<file path="config.mk">
export PLATFORM = ihp-sg13g2
export DESIGN_NAME = led_frame_sequencer_flat
export DESIGN_NICKNAME = d
export VERILOG_FILES = /design/src/rtl/led_frame_sequencer_if.sv /design/src/rtl/led_frame_sequencer.sv /design/src/flat_wrapper.sv
export SDC_FILE = /design/constraint.sdc
export NUM_CORES = 1
export LEC_CHECK = 0
export ABC_AREA = 1
export BUFFER_PORTS_ARGS = -buffer_cell sg13g2_buf_2
export CAP_MARGIN = 25
export CORE_MARGIN = 24
export CORE_UTILIZATION = 45
export CTS_BUF_LIST = sg13g2_buf_8
export CTS_CLUSTER_SIZE = 6
export DETAILED_ROUTE_END_ITERATION = 12
export PLACE_DENSITY = 0.72
export SETUP_SLACK_MARGIN = 0.02
export SYNTH_ARGS = -nofsm -noshare
export SYNTH_HDL_FRONTEND = slang
export SYNTH_SLANG_ARGS = --single-unit
</file>
<file path="constraint.sdc">
create_clock -name clock -period 2.09 [get_ports clock]
set_clock_uncertainty 0.15 [all_clocks]
set_input_delay 0.209 -clock clock [delete_from_list [all_inputs] [get_ports clock]]
set_output_delay 0.209 -clock clock [all_outputs]
set_load 0.02 [all_outputs]
</file>
<file path="src/rtl/led_frame_sequencer_if.sv">
// Pixel RAM read port plus the parallel pixel bus into the serial LED encoder.
interface led_frame_sequencer_if #(
  parameter int ADDR_WIDTH = 6
);
  logic [ADDR_WIDTH-1:0] mem_addr;
  logic                  mem_rd_en;
  logic [23:0]           mem_rd_data;
  logic [23:0]           pixel_data;
  logic                  pixel_start;

  // Sequencer side: drives RAM reads and the encoder bus
  modport master (
    output mem_addr,
    output mem_rd_en,
    input  mem_rd_data,
    output pixel_data,
    output pixel_start
  );

  // RAM / encoder side
  modport slave (
    input  mem_addr,
    input  mem_rd_en,
    output mem_rd_data,
    input  pixel_data,
    input  pixel_start
  );
endinterface

</file>
<file path="src/rtl/led_frame_sequencer.sv">
// Frame sequencer for a serial LED strip: reads one RAM word per LED, reorders it
// to wire order, holds it on the encoder bus for a full pixel time while the next
// word is prefetched, then enforces the strip latch gap before reporting done.
module led_frame_sequencer #(
  parameter int NUM_LEDS         = 60,
  parameter int ADDR_WIDTH       = 6,
  parameter int CLOCKS_PER_PIXEL = 96,
  parameter int LATCH_CYCLES     = 1024,
  parameter int GRB_ORDER        = 1
) (
  input  logic clock,
  input  logic reset,
  input  logic frame_start,
  output logic busy,
  output logic frame_done,
  led_frame_sequencer_if.master bus
);

  localparam int CLK_W = (CLOCKS_PER_PIXEL > 1) ? $clog2(CLOCKS_PER_PIXEL) : 1;
  localparam int LAT_W = (LATCH_CYCLES > 1) ? $clog2(LATCH_CYCLES) : 1;
  localparam int PIX_W = ADDR_WIDTH + 1;

  localparam logic [CLK_W-1:0] CLK_LAST = CLK_W'(CLOCKS_PER_PIXEL - 1);
  localparam logic [CLK_W-1:0] CLK_CAPT = CLK_W'(1);
  localparam logic [LAT_W-1:0] LAT_LAST = LAT_W'(LATCH_CYCLES - 1);
  localparam logic [PIX_W-1:0] PIX_LAST = PIX_W'(NUM_LEDS - 1);

  localparam logic [2:0] S_IDLE  = 3'd0;
  localparam logic [2:0] S_FETCH = 3'd1;
  localparam logic [2:0] S_WAIT  = 3'd2;
  localparam logic [2:0] S_SEND  = 3'd3;
  localparam logic [2:0] S_LATCH = 3'd4;

  logic [2:0]            state;
  logic [CLK_W-1:0]      clk_cnt;
  logic [LAT_W-1:0]      lat_cnt;
  logic [PIX_W-1:0]      pixel_cnt;
  logic [PIX_W-1:0]      pix_nxt;
  logic                  more_pix;
  logic [23:0]           shadow_p0;
  logic [23:0]           pix_p1;
  logic                  vld_p1;
  logic                  rd_en;
  logic [ADDR_WIDTH-1:0] rd_addr;

  // RAM word {R,G,B} to wire order
  function automatic logic [23:0] reorder(input logic [23:0] d);
    if (GRB_ORDER != 0)
      return {d[15:8], d[23:16], d[7:0]};
    else
      return d;
  endfunction

  assign pix_nxt  = pixel_cnt + PIX_W'(1);
  assign more_pix = (pixel_cnt < PIX_LAST);

  // Read strobe: first word in FETCH, then one prefetch at the start of each pixel but the last
  always_comb begin
    rd_en   = 1'b0;
    rd_addr = '0;
    if (state == S_FETCH) begin
      rd_en = 1'b1;
    end else if (state == S_SEND && clk_cnt == '0 && more_pix) begin
      rd_en   = 1'b1;
      rd_addr = pix_nxt[ADDR_WIDTH-1:0];
    end
  end

  assign bus.mem_rd_en   = rd_en;
  assign bus.mem_addr    = rd_addr;
  assign bus.pixel_data  = pix_p1;
  assign bus.pixel_start = vld_p1;

  // Frame state machine, pixel/latch counters and the two-deep pixel pipeline
  always_ff @(posedge clock or negedge reset) begin
    if (!reset) begin
      state      <= S_IDLE;
      busy       <= 1'b0;
      frame_done <= 1'b0;
      clk_cnt    <= '0;
      lat_cnt    <= '0;
      pixel_cnt  <= '0;
      shadow_p0  <= '0;
      pix_p1     <= '0;
      vld_p1     <= 1'b0;
    end else begin
      vld_p1     <= 1'b0;
      frame_done <= 1'b0;
      case (state)
        S_IDLE: begin
          // a request landing on the frame_done cycle is dropped on purpose
          if (frame_start && !frame_done) begin
            state <= S_FETCH;
            busy  <= 1'b1;
          end
        end
        S_FETCH: begin
          state <= S_WAIT;
        end
        S_WAIT: begin
          // p0: first word lands in the shadow; p1: bypassed straight onto the bus
          shadow_p0 <= bus.mem_rd_data;
          pix_p1    <= reorder(bus.mem_rd_data);
          vld_p1    <= 1'b1;
          pixel_cnt <= '0;
          clk_cnt   <= '0;
          state     <= S_SEND;
        end
        S_SEND: begin
          // p0: prefetched word arrives one cycle after its read strobe
          if (clk_cnt == CLK_CAPT && more_pix)
            shadow_p0 <= bus.mem_rd_data;
          // p1: swap pixels only at the end of a full pixel time
          if (clk_cnt == CLK_LAST) begin
            if (more_pix) begin
              pix_p1    <= reorder(shadow_p0);
              vld_p1    <= 1'b1;
              pixel_cnt <= pix_nxt;
              clk_cnt   <= '0;
            end else begin
              pix_p1  <= '0;
              lat_cnt <= '0;
              state   <= S_LATCH;
            end
          end else begin
            clk_cnt <= clk_cnt + CLK_W'(1);
          end
        end
        S_LATCH: begin
          if (lat_cnt == LAT_LAST) begin
            frame_done <= 1'b1;
            busy       <= 1'b0;
            state      <= S_IDLE;
          end else begin
            lat_cnt <= lat_cnt + LAT_W'(1);
          end
        end
        default: begin
          state <= S_IDLE;
          busy  <= 1'b0;
        end
      endcase
    end
  end

endmodule

</file>
<file path="src/flat_wrapper.sv">
// flat-port wrapper written by rule: the top's interface ports become plain ports
module led_frame_sequencer_flat 
#(
  parameter int NUM_LEDS         = 60,
  parameter int ADDR_WIDTH       = 6,
  parameter int CLOCKS_PER_PIXEL = 96,
  parameter int LATCH_CYCLES     = 1024,
  parameter int GRB_ORDER        = 1
)
  (clock, reset, frame_start, busy, frame_done, bus_mem_addr, bus_mem_rd_en, bus_mem_rd_data, bus_pixel_data, bus_pixel_start);
  led_frame_sequencer_if #(.ADDR_WIDTH(ADDR_WIDTH)) bus_i ();
  input  logic clock;
  input  logic reset;
  input  logic frame_start;
  output logic busy;
  output logic frame_done;
  output wire logic [$bits(bus_i.mem_addr)-1:0] bus_mem_addr;
  output wire logic [$bits(bus_i.mem_rd_en)-1:0] bus_mem_rd_en;
  input wire logic [$bits(bus_i.mem_rd_data)-1:0] bus_mem_rd_data;
  output wire logic [$bits(bus_i.pixel_data)-1:0] bus_pixel_data;
  output wire logic [$bits(bus_i.pixel_start)-1:0] bus_pixel_start;
  assign bus_mem_addr = bus_i.mem_addr;
  assign bus_mem_rd_en = bus_i.mem_rd_en;
  assign bus_i.mem_rd_data = bus_mem_rd_data;
  assign bus_pixel_data = bus_i.pixel_data;
  assign bus_pixel_start = bus_i.pixel_start;
  led_frame_sequencer #(.NUM_LEDS(NUM_LEDS), .ADDR_WIDTH(ADDR_WIDTH), .CLOCKS_PER_PIXEL(CLOCKS_PER_PIXEL), .LATCH_CYCLES(LATCH_CYCLES), .GRB_ORDER(GRB_ORDER)) u_core (.clock(clock), .reset(reset), .frame_start(frame_start), .busy(busy), .frame_done(frame_done), .bus(bus_i));
endmodule
</file>
==> Word level (Yosys, flattened, before mapping) <==
Index checks and enable logic that the tools add are counted.
{ "word_totals": {"reg_bits": 78, "input_bits": 27, "output_inout_bits": 34, "elab_cells": 78} }
{ "op_classes": {"addsub": 3, "magnitude_cmp": 1, "eq_ne": 15, "mux": 32, "n_bitwise": 1, "n_reduce_logical": 17} }
{ "op_table": {"columns": ["cell", "count"], "rows": [
  ["24-bit case mux with 2 select lines", 2],
  ["24-bit two-way mux", 3],
  ["10-bit two-way mux", 3],
  ["7-bit two-way mux", 4],
  ["7-bit case mux with 2 select lines", 2],
  ["10-bit case mux with 2 select lines", 1],
  ["3-bit case mux with 5 select lines", 1],
  ["7-bit by 1-bit adder with 7-bit output (second input constant)", 2],
  ["3-bit two-way mux", 4],
  ["6-bit two-way mux", 2],
  ["10-bit by 1-bit adder with 10-bit output (second input constant)", 1],
  ["10-bit equality test (second input constant)", 1],
  ["1-bit two-way mux", 8],
  ["2-bit inequality test (second input constant)", 4],
  ["4-bit AND reduction", 2],
  ["7-bit by 1-bit equality test with 1-bit output (second input constant)", 1],
  ["7-bit equality test (second input constant)", 1],
  ["7-bit logical NOT", 1],
  ["7-bit by 6-bit < comparator with 1-bit output (second input constant)", 1],
  ["3-bit by 2-bit equality test with 1-bit output (second input constant)", 2],
  ["2-bit by 1-bit inequality test with 1-bit output (second input constant)", 3],
  ["2-bit AND reduction", 3],
  ["3-bit AND reduction", 2],
  ["1-bit logical AND", 4],
  ["other kinds (10)", 11]
]} }

==> Depth between registers and ports, before layout <==
Gate-level depths: netlist (run 1).
{ "logic_depth": {"depth_word": 5, "ltp_mapped": 11, "depth_no_buf": 11} }

==> Least setup slack after synthesis (run 1) <==
No wires, ideal clock.
{ "synth_path": {"path_kind": "reg2out", "start": "register u_core.state[1]", "end": "output bus_mem_addr[0]", "arrival_ps": 1081, "required_time_ps": 1731, "path_slack_ps": 650, "stages_incl_launch_ff": 10, "n_path_buf": 1, "cell_sequence": "dfrbpq_1 -> inv_1 -> nor2_2 -> inv_1 -> nor2_2 -> inv_4 -> nor2_2 -> buf_2 -> nand2_2 -> nor2_1"} }
{ "synth_via": {"elab_chain_cells": 5, "elab_cells_between_ends": 6, "cone_classes": "2 x eq/ne; 2 x mux; 2 x reduce/logical"} }
{ "synth_lines": {"columns": ["item", "line_no", "rtl"], "rows": [
  ["from (decl)", "led_frame_sequencer.sv:34", "logic [2:0] state;"],
  ["from (signal assigned)", "led_frame_sequencer.sv:77", "state <= S_IDLE;"],
  ["from (signal assigned)", "led_frame_sequencer.sv:93", "state <= S_FETCH;"],
  ["from (signal assigned)", "led_frame_sequencer.sv:98", "state <= S_WAIT;"],
  ["3-bit by 2-bit equality test with 1-bit output", "led_frame_sequencer.sv:63", "end else if (state == S_SEND && clk_cnt == '0 && more_pix) begin"],
  ["1-bit logical AND (2 in series)", "led_frame_sequencer.sv:63", null],
  ["6-bit two-way mux", "led_frame_sequencer.sv:63", null],
  ["6-bit two-way mux (*)", "led_frame_sequencer.sv:61", "if (state == S_FETCH) begin"],
  ["to (decl)", "flat_wrapper.sv:17", "output wire logic [$bits(bus_i.mem_addr)-1:0] bus_mem_addr;"]
]} }
Mark *: on every way between the ends. The rest lies on a longest branch, timed or not.

==> Worst setup path after layout (run 1) <==
Ends and elaborated chain as after synthesis.

==> impl_summary.txt, run 1 <==
----------------------------------------------------
[Power]
  Lkg Pwr ... 446 nW
  Maximum ir drop on the vdd rail ... 0.00762 V
  Power Density ... 405 nW/um^2

[Timing]
  Tightest hold margin ... 0.0173 ns
  Final max-slew violation count ... 0
  Fin crit period ... 1.69 ns
  Max-fanout violation count ... 1
  Unrepaired setup endpoints after global routing ... false
  Relative max-transition margin ... 90.5%
  Final setup vio count ... 0
  Setup TNS ... 0 ns
  Final count of hold timing violations ... 0
  Post-route clock period utilization ... 81.1%
  Fmax ... 590 MHz
  Worst Max-Slew Pin Slew ... 0.238 ns

[Floorplan]
  Placeable core region ... 14200 um^2
  Starting density of the core ... 46.6%
  Overall die area ... 28600 um^2
  Row count ... 31
  Vert. Die Dim ... 169 um
  Chip Width ... 169 um
  Number of ports placed on the die boundary ... 61
  Total number of tap cells ... 0

[Clock network]
  Num Clock Sinks ... 78
  PostCTS Resize Cnt ... 0
  CTS H-tree depth ... 4
  Worst skew pair latency ... 0.22 ns
  Setup bufs post-CTS ... 0
  Cts-stage hold buffer count ... 0
  Clock transition at the registers of the reported paths ... 0.03 ns
  Number of buffers between clock root and the deepest sink ... 2
  TritonCTS clock tree ... built
  Number of buffers created by CTS ... 17
  Buffer cell driving the clock tree root ... buf_8

[Yosys]
  Number of flip-flops and latches in the synthesized netlist ... 78
  Combinational family with the most area after synthesis ... simple AND/OR/NAND/NOR gates
  Most frequent cell after synthesis ... nand2_1
  Average footprint of a synthesized cell ... 16.2 um^2
  Most instantiated cells after synthesis ... nand2_1, dfrbpq_1, o21ai_1, inv_1, a22oi_1
  Sequential share of the synthesized area ... 57.8%
  Largest area contributor in the synthesized netlist ... dfrbpq_1
  Area fraction in compound gates after synthesis ... 14.6%
  Multiplexer share of the synthesized area ... 0%
  Synth warn ... 1
  Post-synthesis net count ... 435
  Share of synthesized cell area in and, or, nand and nor gates ... 19.4%
  Distinct cells, synth ... 24
  Ys flop type ... dfrbpq_1
  Synth top area share ... 57.8%
  Xor and xnor area share after synthesis ... 1.10%
  Number of standard cells after synthesis ... 408
  Post-synthesis instance area ... 6610 um^2
  Ranking of synthesized cells by area ... dfrbpq_1, o21ai_1, nand2_1

[GRT]
  Aggregate global-route resource usage ... 5.93%
  Metal2 demand-to-capacity share in global routing ... 16.2%
  Largest net degree at the start of global routing ... 17
  Routing usage on Metal3 ... 8.40%
  Total grt overflow ... 0
  Most crowded layer after global routing ... Metal2
  Number of global-route vias before repair ... 3047
  Fraction of Metal4 tracks used by global routing ... 0%
  Wire length of the first global-routing pass ... 19300 um
  Initial antenna violation count ... 0

[Final layout]
  Area growth from synthesis to final layout ... 16.4%
  Number of fill cells ... 805
  Nets ... 538
  Combined area of the multi-input logic cells ... 2330 um^2
  Flip-flop and latch area ... 3820 um^2
  Share of layout cells above drive strength 1 ... 21.1%
  Number of inserted diodes ... 0

[Setup path]
  Startpoint of the worst setup timing path ... u_core.state[1]$_DFFE_PN0P_
  Terminus of the critical flop-to-flop path ... u_core.shadow_p0[6]$_DFFE_PN0P_
  Arrival @ worst endpoint ... 1.34 ns
  CP startpoint kind ... register
  Element type at the critical path end ... output port
  Peak fanout along the critical path ... 7
  R2R cell count ... 10
  CP required ... 1.73 ns
  Path type of the worst setup path ... reg2out
  FF-to-FF setup slack ... 0.44 ns
  Crit Reg-Reg Startpoint ... u_core.pixel_cnt[0]$_DFFE_PN0P_

[Drt]
  Drt pass-1 iters ... 5
  Violation count after the first detailed-route iteration ... 213
  Via density per instance ... 5.88
  Via total after detailed routing ... 3005
  Antenna Violating Nets Remaining ... 0
  Detailed Route WL ... 12000 um
  Number of design rule violations left after detail routing ... 0
  Detail-routed net length per standard cell ... 23.5 um

[Placement]
  Buffers on Ports ... 60
  Placer congestion estimate ... 0.485
  Sum of net half-perimeters after detailed placement ... 9340 um

[Worst hold path]
  Cell depth of the worst hold path ... 3
  Terminating pin of the worst hold path ... u_core.shadow_p0[15]$_DFFE_PN0P_
  Class of the tightest hold or removal check ... in2reg
  Hold path startpoint ... bus_mem_rd_data[15]

[Outcome]
  Status ... complete, but fails checks
  Violations in the final reports ... fanout limit

[Job]
  Max-cap viol count ... 0

----------------------------------------------------
==> sequential cells by signal, indices dropped and copies added (netlist names) <==
| signal | cells |
|---|---|
| u_core.bus.pixel_data | 24 |
| u_core.shadow_p0 | 24 |
| u_core.lat_cnt | 10 |
| u_core.clk_cnt | 7 |
| u_core.pixel_cnt | 7 |
| u_core.state | 3 |
| u_core.bus.pixel_start | 1 |
| u_core.busy | 1 |
| u_core.frame_done | 1 |
==> worst max-delay path, stage by stage (launching register included) <==
cell and delay (ns):
dfrbpq_1 0.20, inv_1 0.05, nor2_2 0.07, inv_1 0.06, nor2_2 0.15, inv_4 0.05, nor2_2 0.16, nand2_2 0.15
nor2_1 0.08, buf_2 0.12
==> final cells by class <==
| class | instances | area share [%] |
|---|---|---|
| multi-input cells | 260 | 30.2 |
| inverters | 55 | 3.99 |
| flip-flops and latches | 78 | 49.7 |
| repair buffers | 99 | 10.8 |
| clock buffers | 17 | 5.21 |
| clock inverters | 2 | 0.142 |
==> cell families (layout without fill, tap and decap cells) <==
family | count (synthesis) | count (layout)
buffers and inverters | 70 | 173
and+or+nand+nor | 153 | 153
DFF | 78 | 78
AOI/OAI and AO/OA | 102 | 102
xor gates and xnor gates | 5 | 5
==> routing by layer <==
| metal | wire length, um | vias up |
|---|---|---|
| Metal1 | - | 1600 |
| Metal2 | 7010 | 1325 |
| Metal3 | 4660 | 80 |
| Metal4 | 324 | 0 |
| Metal5 | 0 | - |
==> where the power goes <==
part / switching (W) / total, W / internal [W]
clock network: 0.000376 / 0.000970 / 0.000594
logic: 0.0000683 / 0.000114 / 0.0000458
registers: 0.0000159 / 0.00203 / 0.00202
total: 0.000460 / 0.00312 / 0.00266
==> through the flow <==
| step | instance area, um^2 | setup WS, ns | total power [W] | cells | util [%] |
|---|---|---|---|---|---|
| detailed placement | 7280 | 0.444 | 0.00216 | 492 | 51.4 |
| floorplan | 6610 | 0.650 | 0.00209 | 408 | - |
| finish | 7690 | 0.395 | 0.00312 | 511 | 54.3 |
| CTS | 7690 | 0.384 | 0.00314 | 511 | 54.3 |
| global route | 7690 | 0.241 | 0.00321 | 511 | 54.3 |
| global placement | 7280 | 0.492 | 0.00216 | 492 | 51.4 |
==> layout by cell type, fill, tap and decap left out <==
cell | synthesis | layout
nand2b_1 | 7 | 7
nor3_2 | 2 | 2
a21oi_1 | 11 | 11
buf_1 | 6 | 39
nor2b_1 | 1 | 1
a22oi_1 | 24 | 24
nand3b_1 | 1 | 1
nor3_1 | 3 | 3
buf_8 | 1 | 17
nand2_2 | 22 | 22
inv_2 | 1 | 1
nor2_2 | 5 | 5
inv_4 | 1 | 1
nor2_1 | 18 | 18
xnor2_1 | 3 | 3
xor2_1 | 2 | 2
o21ai_1 | 67 | 67
inv_1 | 53 | 55
buf_2 | 5 | 60
nand3_1 | 12 | 12
nand4_1 | 3 | 3
dfrbpq_1 | 78 | 78
nand2_1 | 79 | 79
==> worst max-delay path by stage <==
stage	cells after the start	slack, ns	to
2_1_floorplan	9	0.65	bus_mem_addr[0]
3_3_place_gp	10	0.49	u_core.bus.pixel_data[21]$_DFFE_PN0P_
3_5_place_dp	10	0.44	u_core.shadow_p0[6]$_DFFE_PN0P_
4_1_cts	9	0.38	bus_mem_addr[3]
5_1_grt	10	0.24	u_core.shadow_p0[5]$_DFFE_PN0P_
6_report	9	0.40	bus_mem_addr[0]
(Power assumes the default switching activity.)
==> run 2: changes to the inputs <==
==> constraint.sdc (replaced) <==
create_clock -name clock -period 1.6 [get_ports clock]
set_clock_uncertainty 0.15 [all_clocks]
set_input_delay 0.16 -clock clock [delete_from_list [all_inputs] [get_ports clock]]
set_output_delay 0.16 -clock clock [all_outputs]
set_load 0.02 [all_outputs]
==> run 2 against run 1 <==
  * The flow still finishes with violations (fanout limit)
  * Worst setup slack lost 0.31 ns
  * Final area is 8.8% higher
  * Sequential power rose by 31%
  * Register-to-register slack lost 0.36 ns
  * Global-route usage rose by 0.42 points
  * Total power up 32%
  * Sequential cell count did not move
  * Hold slack gained 0.010 ns
  * Count of clock-buffer cells in the layout is the same
  * Cell count up 8.6%
  * Utilization grew 4.8 points
  * Via count grew 9.2%
  * Largest cell class unchanged
==> impl_summary.txt, run 2 (synthesis results as in run 1) <==
----------------------------------------------------
[Timing]
  Final max-slew violation count ... 0 (unchanged)
  Unrepaired setup endpoints after global routing ... true
  Final setup vio count ... 0 (unchanged)
  Fmax ... 660 MHz
  Worst-case setup margin in the final layout ... 0.0841 ns (-0.311 ns)
  Final count of hold timing violations ... 0 (unchanged)
  Worst Max-Slew Pin Slew ... 0.239 ns (+0.00154 ns)
  Setup TNS ... 0 ns (unchanged)
  Post-route clock period utilization ... 94.7%
  Relative max-transition margin ... 90.5% (about the same)
  Fin crit period ... 1.52 ns
  Max-fanout violation count ... 1 (unchanged)

[Placement]
  Buffers on Ports ... 60 (unchanged)
  Placement Cell Area ... 7340 um^2 (+0.80%)
  Placement-stage worst setup slack ... 0.0855 ns (-0.358 ns)
  Placer congestion estimate ... 0.481 (-0.76%)
  Sum of net half-perimeters after detailed placement ... 9550 um (+2.3%)

[Floorplan]
  Starting density of the core ... 46.6% (unchanged)
  Row count ... 31 (unchanged)
  Total number of tap cells ... 0 (unchanged)
  Vert. Die Dim ... 169 um (unchanged)
  Number of ports placed on the die boundary ... 61 (unchanged)
  Overall die area ... 28600 um^2 (unchanged)
  Placeable core region ... 14200 um^2 (unchanged)
  Chip Width ... 169 um (unchanged)

[GRT]
  Largest net degree at the start of global routing ... 17 (unchanged)
  Number of global-route vias before repair ... 3267 (+7.2%)
  Total grt overflow ... 0 (unchanged)
  Aggregate global-route resource usage ... 6.35% (+0.42 points)
  Wire length of the first global-routing pass ... 20700 um (+7.3%)
  Initial antenna violation count ... 0 (unchanged)

[Final layout]
  Most common cell after layout, fill and taps aside ... nand2_1
  Nets ... 582 (+8.2%)
  Share of layout cells above drive strength 1 ... 25.6% (+4.5 points)
  Number of fill cells ... 757 (-6.0%)
  Number of inserted diodes ... 0 (unchanged)
  Area growth from synthesis to final layout ... 26.6%
  Fin area ... 8370 um^2 (+8.8%)
  Final core area utilization ... 59.0% (+4.8 points)
  Most used cells in the layout excluding fill and tap cells ... nand2_1, buf_2, dfrbpq_1, o21ai_1, inv_1

[Drt]
  Number of design rule violations left after detail routing ... 0 (unchanged)
  Drt pass-1 iters ... 4 (-1)
  Violation count after the first detailed-route iteration ... 208 (-2.3%)
  Via density per instance ... 5.91 (+0.53%)
  Detail-routed net length per standard cell ... 23.6 um (+0.51%)
  Detailed Route WL ... 13100 um (+9.2%)
  Via total after detailed routing ... 3281 (+9.2%)
  Antenna Violating Nets Remaining ... 0 (unchanged)

[Clock network]
  Buffer cell driving the clock tree root ... buf_8
  Num Clock Sinks ... 78 (unchanged)
  CTS H-tree depth ... 4 (unchanged)
  Number of buffers created by CTS ... 17 (unchanged)
  TritonCTS clock tree ... built
  Clock transition at the registers of the reported paths ... 0.03 ns (about the same)
  Worst skew pair latency ... 0.23 ns (about the same)
  Number of buffers between clock root and the deepest sink ... 2 (unchanged)

[Setup path]
  Path type of the worst setup path ... reg2reg
  Arrival @ worst endpoint ... 1.47 ns (+0.13 ns)
  Element type at the critical path end ... register
  Peak fanout along the critical path ... 7 (unchanged)
  CP startpoint kind ... register
  CP required ... 1.56 ns (-0.17 ns)

[Outcome]
  Violations in the final reports ... fanout limit
  Status ... complete, but fails checks

[Power]
  Final total power ... 0.00412 W (+32%)
  Maximum ir drop on the vdd rail ... 0.00863 V (+13%)
  Lkg Pwr ... 420 nW (-5.8%)
  Power Density ... 493 nW/um^2 (+22%)

[Job]
  Max-cap viol count ... 0 (unchanged)

[Worst hold path]
  Class of the tightest hold or removal check ... in2async

----------------------------------------------------
[run 2: power breakdown]
part	internal, W	switching, W	total (W)
clock	0.000776	0.000503	0.00128
combinational	0.0000927	0.0000971	0.000190
sequential	0.00263	0.0000208	0.00266
[run 2: per-stage QoR]
stage	hold WS, ns	instances
2_1_floorplan	0.104	408
3_3_place_gp	0.114	497
3_5_place_dp	0.120	497
4_1_cts	0.0293	541
5_1_grt	0.0201	555
6_report	0.0276	555
[run 2: timing repair]
item / 4_1_cts / 5_1_grt
setup endpoints to repair: 1 / 55
hold buffers: 25 / 0
resized for setup: 1 / 26
hold endpoints to repair: 25 / 0
pin swaps: 0 / 8
setup buffers: 0 / 14
[run 2: cell type report]
type	instances	area, um^2	area share, %
Multi-Input combinational cell	260	2360	28.3
Sequential cell	78	3830	45.8
Clock buffer	17	401	4.79
Timing Repair Buffer	143	1450	17.4
Clock inverter	2	10.9	0.130
Inverter	55	310	3.71
[run 2: routing by layer]
layer | vias to the layer above | wire [um] | track usage (%)
Metal4 | 0 | 554 | 0.173
Metal3 | 89 | 4900 | 8.85
Metal5 | - | 0 | 0
Metal1 | 1689 | - | -
Metal2 | 1503 | 7630 | 17.4
[run 2: critical path: stages, from the launching register on]
cell and delay [ns]:
dfrbpq_2 0.20, nand2_2 0.07, nor3_2 0.13, nand3_1 0.14, nor3_2 0.11, nand3_1 0.17
o21ai_1 0.16, buf_4 0.17, nand2_2 0.06, nand2_2 0.03
[run 2: final timing paths]
| check | from | to | slack [ns] | cells after the start |
|---|---|---|---|---|
| min reg2reg | u_core.bus.pixel_data[0]$_DFFE_PN0P_ | u_core.bus.pixel_data[0]$_DFFE_PN0P_ | 0.14 | 2 |
| max | u_core.lat_cnt[1]$_DFFE_PN0P_ | u_core.lat_cnt[2]$_DFFE_PN0P_ | 0.08 | 9 |
| min in group clock | u_core.bus.pixel_data[0]$_DFFE_PN0P_ | u_core.bus.pixel_data[0]$_DFFE_PN0P_ | 0.14 | 2 |
| max reg2reg | u_core.lat_cnt[1]$_DFFE_PN0P_ | u_core.lat_cnt[2]$_DFFE_PN0P_ | 0.08 | 9 |
| max in group asynchronous | reset | u_core.shadow_p0[1]$_DFFE_PN0P_ | 0.81 | 3 |
| min | reset | u_core.pixel_cnt[1]$_DFFE_PN0P_ | 0.03 | 1 |
==> run 3: changes to the inputs <==
--- a/config.mk
+++ b/config.mk
@@ -11,8 +11,10 @@
 export CORE_MARGIN = 24
 export CORE_UTILIZATION = 45
 export CTS_BUF_LIST = sg13g2_buf_8
+export CTS_CLUSTER_DIAMETER = 40
 export CTS_CLUSTER_SIZE = 6
 export DETAILED_ROUTE_END_ITERATION = 12
+export GPL_TIMING_DRIVEN = 0
 export PLACE_DENSITY = 0.72
 export SETUP_SLACK_MARGIN = 0.02
 export SYNTH_ARGS = -nofsm -noshare
==> run 3 against run 2 <==
  * Largest cell class unchanged
  * Sequential power about the same
  * Critical path depth increased by 1
  * Combinational power about the same
  * Total power about the same
  * Clock power about the same
  * Non-clock buffer count increased by 33
  * Cell count increased by 5.9%
  * Sequential cell count unchanged
  * Worst setup slack got worse by 0.073 ns
  * The flow still finishes with violations (fanout limit)
  * Register-to-register slack got worse by 0.05 ns
  * Final area increased by 5.8%
==> impl_summary.txt, run 3 (synthesis results as in run 1) <==
----------------------------------------------------
[Outcome]
  Status ... complete, but fails checks
  Violations in the final reports ... fanout limit

[Floorplan]
  Overall die area ... 28600 um^2 (unchanged)
  Row count ... 31 (unchanged)
  Total number of tap cells ... 0 (unchanged)
  Starting density of the core ... 46.6% (unchanged)
  Number of ports placed on the die boundary ... 61 (unchanged)
  Vert. Die Dim ... 169 um (unchanged)
  Placeable core region ... 14200 um^2 (unchanged)
  Chip Width ... 169 um (unchanged)

[Timing]
  Unrepaired setup endpoints after global routing ... true
  Final max-slew violation count ... 0 (unchanged)
  Setup TNS ... 0 ns (unchanged)
  Post-route clock period utilization ... 99.3% (+4.6 points)
  Fin crit period ... 1.59 ns (+0.0732 ns)
  Max-fanout violation count ... 1 (unchanged)
  Relative max-transition margin ... 90.1% (-0.34 points)
  Final count of hold timing violations ... 0 (unchanged)
  Final setup vio count ... 0 (unchanged)
  Fmax ... 629 MHz (-4.6%)
  Worst-case setup margin in the final layout ... 0.0109 ns (-0.0732 ns)
  Worst Max-Slew Pin Slew ... 0.248 ns (+0.00842 ns)

[Drt]
  Routed wire length on Metal3 ... 5390 um (+10%)
  Routed wire length on Metal4 ... 804 um (+45%)
  Number of design rule violations left after detail routing ... 0 (unchanged)
  Drt pass-1 iters ... 4 (unchanged)
  Via density per instance ... 5.80 (-1.9%)
  Length of routed wiring on Metal2 ... 7980 um (+4.6%)
  Via total after detailed routing ... 3410 (+3.9%)
  Antenna Violating Nets Remaining ... 0 (unchanged)
  Violation count after the first detailed-route iteration ... 212 (+1.9%)
  Detail-routed net length per standard cell ... 24.1 um (+2.4%)
  Detailed Route WL ... 14200 um (+8.5%)

[Clock network]
  Num Clock Sinks ... 78 (unchanged)
  Worst skew pair latency ... 0.22 ns (about the same)
  Number of buffers created by CTS ... 17 (unchanged)
  CTS H-tree depth ... 4 (unchanged)
  TritonCTS clock tree ... built
  Buffer cell driving the clock tree root ... buf_8
  Number of buffers between clock root and the deepest sink ... 2 (unchanged)
  Clock transition at the registers of the reported paths ... 0.03 ns (about the same)

[GRT]
  Aggregate global-route resource usage ... 6.67% (+0.32 points)
  Routing usage on Metal3 ... 9.30% (+0.45 points)
  Fraction of Metal4 tracks used by global routing ... 0.173% (unchanged)
  Total grt overflow ... 0 (unchanged)
  Wire length of the first global-routing pass ... 21600 um (+4.1%)
  Most crowded layer after global routing ... Metal2
  Metal2 demand-to-capacity share in global routing ... 18.3% (+0.90 points)
  Largest net degree at the start of global routing ... 17 (unchanged)
  Number of global-route vias before repair ... 3365 (+3.0%)
  Initial antenna violation count ... 0 (unchanged)

[Final layout]
  Area growth from synthesis to final layout ... 33.9%
  Number of fill cells ... 694 (-8.3%)
  Share of layout cells above drive strength 1 ... 26.9% (+1.3 points)
  Number of inserted diodes ... 0 (unchanged)
  Final core area utilization ... 62.5% (+3.4 points)
  Most common cell after layout, fill and taps aside ... nand2_1
  Combined area of the multi-input logic cells ... 2380 um^2 (+0.69%)
  Nets ... 615 (+5.7%)
  Flip-flop and latch area ... 3840 um^2 (+0.19%)
  Most used cells in the layout excluding fill and tap cells ... nand2_1, dfrbpq_1, buf_1, o21ai_1, buf_2
  Fin cells ... 588 (+5.9%)

[Setup path]
  Crit Reg-Reg Startpoint ... u_core.pixel_cnt[0]$_DFFE_PN0P_
  Startpoint of the worst setup timing path ... u_core.pixel_cnt[0]$_DFFE_PN0P_
  R2R cell count ... 15 (+6)
  Element type at the critical path end ... output port
  CP required ... 1.29 ns (-0.27 ns)
  Peak fanout along the critical path ... 7 (unchanged)
  Terminus of the critical flop-to-flop path ... u_core.lat_cnt[7]$_DFFE_PN0P_
  CP startpoint kind ... register
  Path type of the worst setup path ... reg2out
  Arrival @ worst endpoint ... 1.28 ns (-0.19 ns)
  Worst setup endpoint ... bus_mem_rd_en
  FF-to-FF setup slack ... 0.03 ns (-0.05 ns)

[Power]
  Power Density ... 466 nW/um^2 (-5.5%)
  Lkg Pwr ... 405 nW (-3.7%)
  Maximum ir drop on the vdd rail ... 0.00656 V (-24%)
  Final total power ... 0.00412 W (about the same)

[Placement]
  Placer congestion estimate ... 0.479 (-0.33%)
  Placement-stage worst setup slack ... -0.506 ns (-0.592 ns)
  Buffers on Ports ... 60 (unchanged)
  Sum of net half-perimeters after detailed placement ... 10100 um (+5.2%)
  Number of cells in the design after placement ... 499 (+0.40%)

[Worst hold path]
  Class of the tightest hold or removal check ... reg2reg

[Job]
  Max-cap viol count ... 0 (unchanged)

----------------------------------------------------
[run 3: cell types whose count changed in the layout (fill, tap and decap cells not counted), moves of 2 or more]
cell      delta
inv_2        +4
buf_2       -10
buf_1       +29
buf_8       +11
dfrbpq_2     +4
nor2_1       -3
buf_4        +2
nor2_2       +3
inv_1        -4
dfrbpq_1     -4
[run 3: worst min path at each step]
| stage | start | endpoint | slack [ns] | depth (start not counted) |
|---|---|---|---|---|
| 6_report | u_core.lat_cnt[6]$_DFFE_PN0P_ | u_core.lat_cnt[6]$_DFFE_PN0P_ | 0.14 | 2 |
| 5_1_grt | u_core.bus.pixel_data[10]$_DFFE_PN0P_ | u_core.bus.pixel_data[10]$_DFFE_PN0P_ | 0.15 | 2 |
| 4_1_cts | u_core.lat_cnt[7]$_DFFE_PN0P_ | u_core.lat_cnt[7]$_DFFE_PN0P_ | 0.14 | 2 |
| 3_5_place_dp | u_core.pixel_cnt[6]$_DFFE_PN0P_ | u_core.pixel_cnt[6]$_DFFE_PN0P_ | 0.13 | 2 |
| 3_3_place_gp | u_core.pixel_cnt[6]$_DFFE_PN0P_ | u_core.pixel_cnt[6]$_DFFE_PN0P_ | 0.12 | 2 |
| 2_1_floorplan | u_core.pixel_cnt[6]$_DFFE_PN0P_ | u_core.pixel_cnt[6]$_DFFE_PN0P_ | 0.10 | 2 |
[run 3: layout make-up]
cell class                 count  share of cell area, %
clock buffer                  17                   4.53
clock inverter                 2                  0.123
multi-input combinational    260                   26.9
buffer                        14                   2.34
timing repair buffer         162                   19.2
sequential                    78                   43.3
inverter                      55                   3.59
[run 3: power by group]
group	switching, W	internal, W
clock	0.000501	0.000776
sequential	0.0000195	0.00264
combinational	0.0000963	0.0000925
[run 3: critical path, cell delays in order (launching register included)]
cell      delay [ns]
dfrbpq_2        0.19
inv_2           0.03
o21ai_1         0.13
nand4_1         0.16
nand2_2         0.07
nor2_2          0.05
buf_8           0.08
buf_8           0.07
nand2_2         0.10
nand2b_1        0.08
buf_2           0.10
[run 3: layer usage]
layer	vias to the layer above	share of wire, %
Metal3	122	38
Metal2	1526	56
Metal4	2	5.7
Metal5	-	0.13
Metal1	1760	-
[run 3: timing repair]
| item | 4_1_cts | 5_1_grt |
|---|---|---|
| endpoints found under the setup margin | 60 | 62 |
| hold buffers | 25 | 0 |
| endpoints found under the hold margin | 26 | 0 |
| setup buffers | 24 | 32 |
| gates resized for setup | 42 | 31 |
| pin swaps | 7 | 17 |
[run 3: metrics by stage]
step | cell area [um^2] | hold WS [ns]
after floorplan | 6610 | 0.104
after global placement | 7150 | 0.118
after detailed placement | 7380 | 0.125
after CTS | 8570 | 0.137
after global routing | 8850 | 0.149
final | 8850 | 0.138
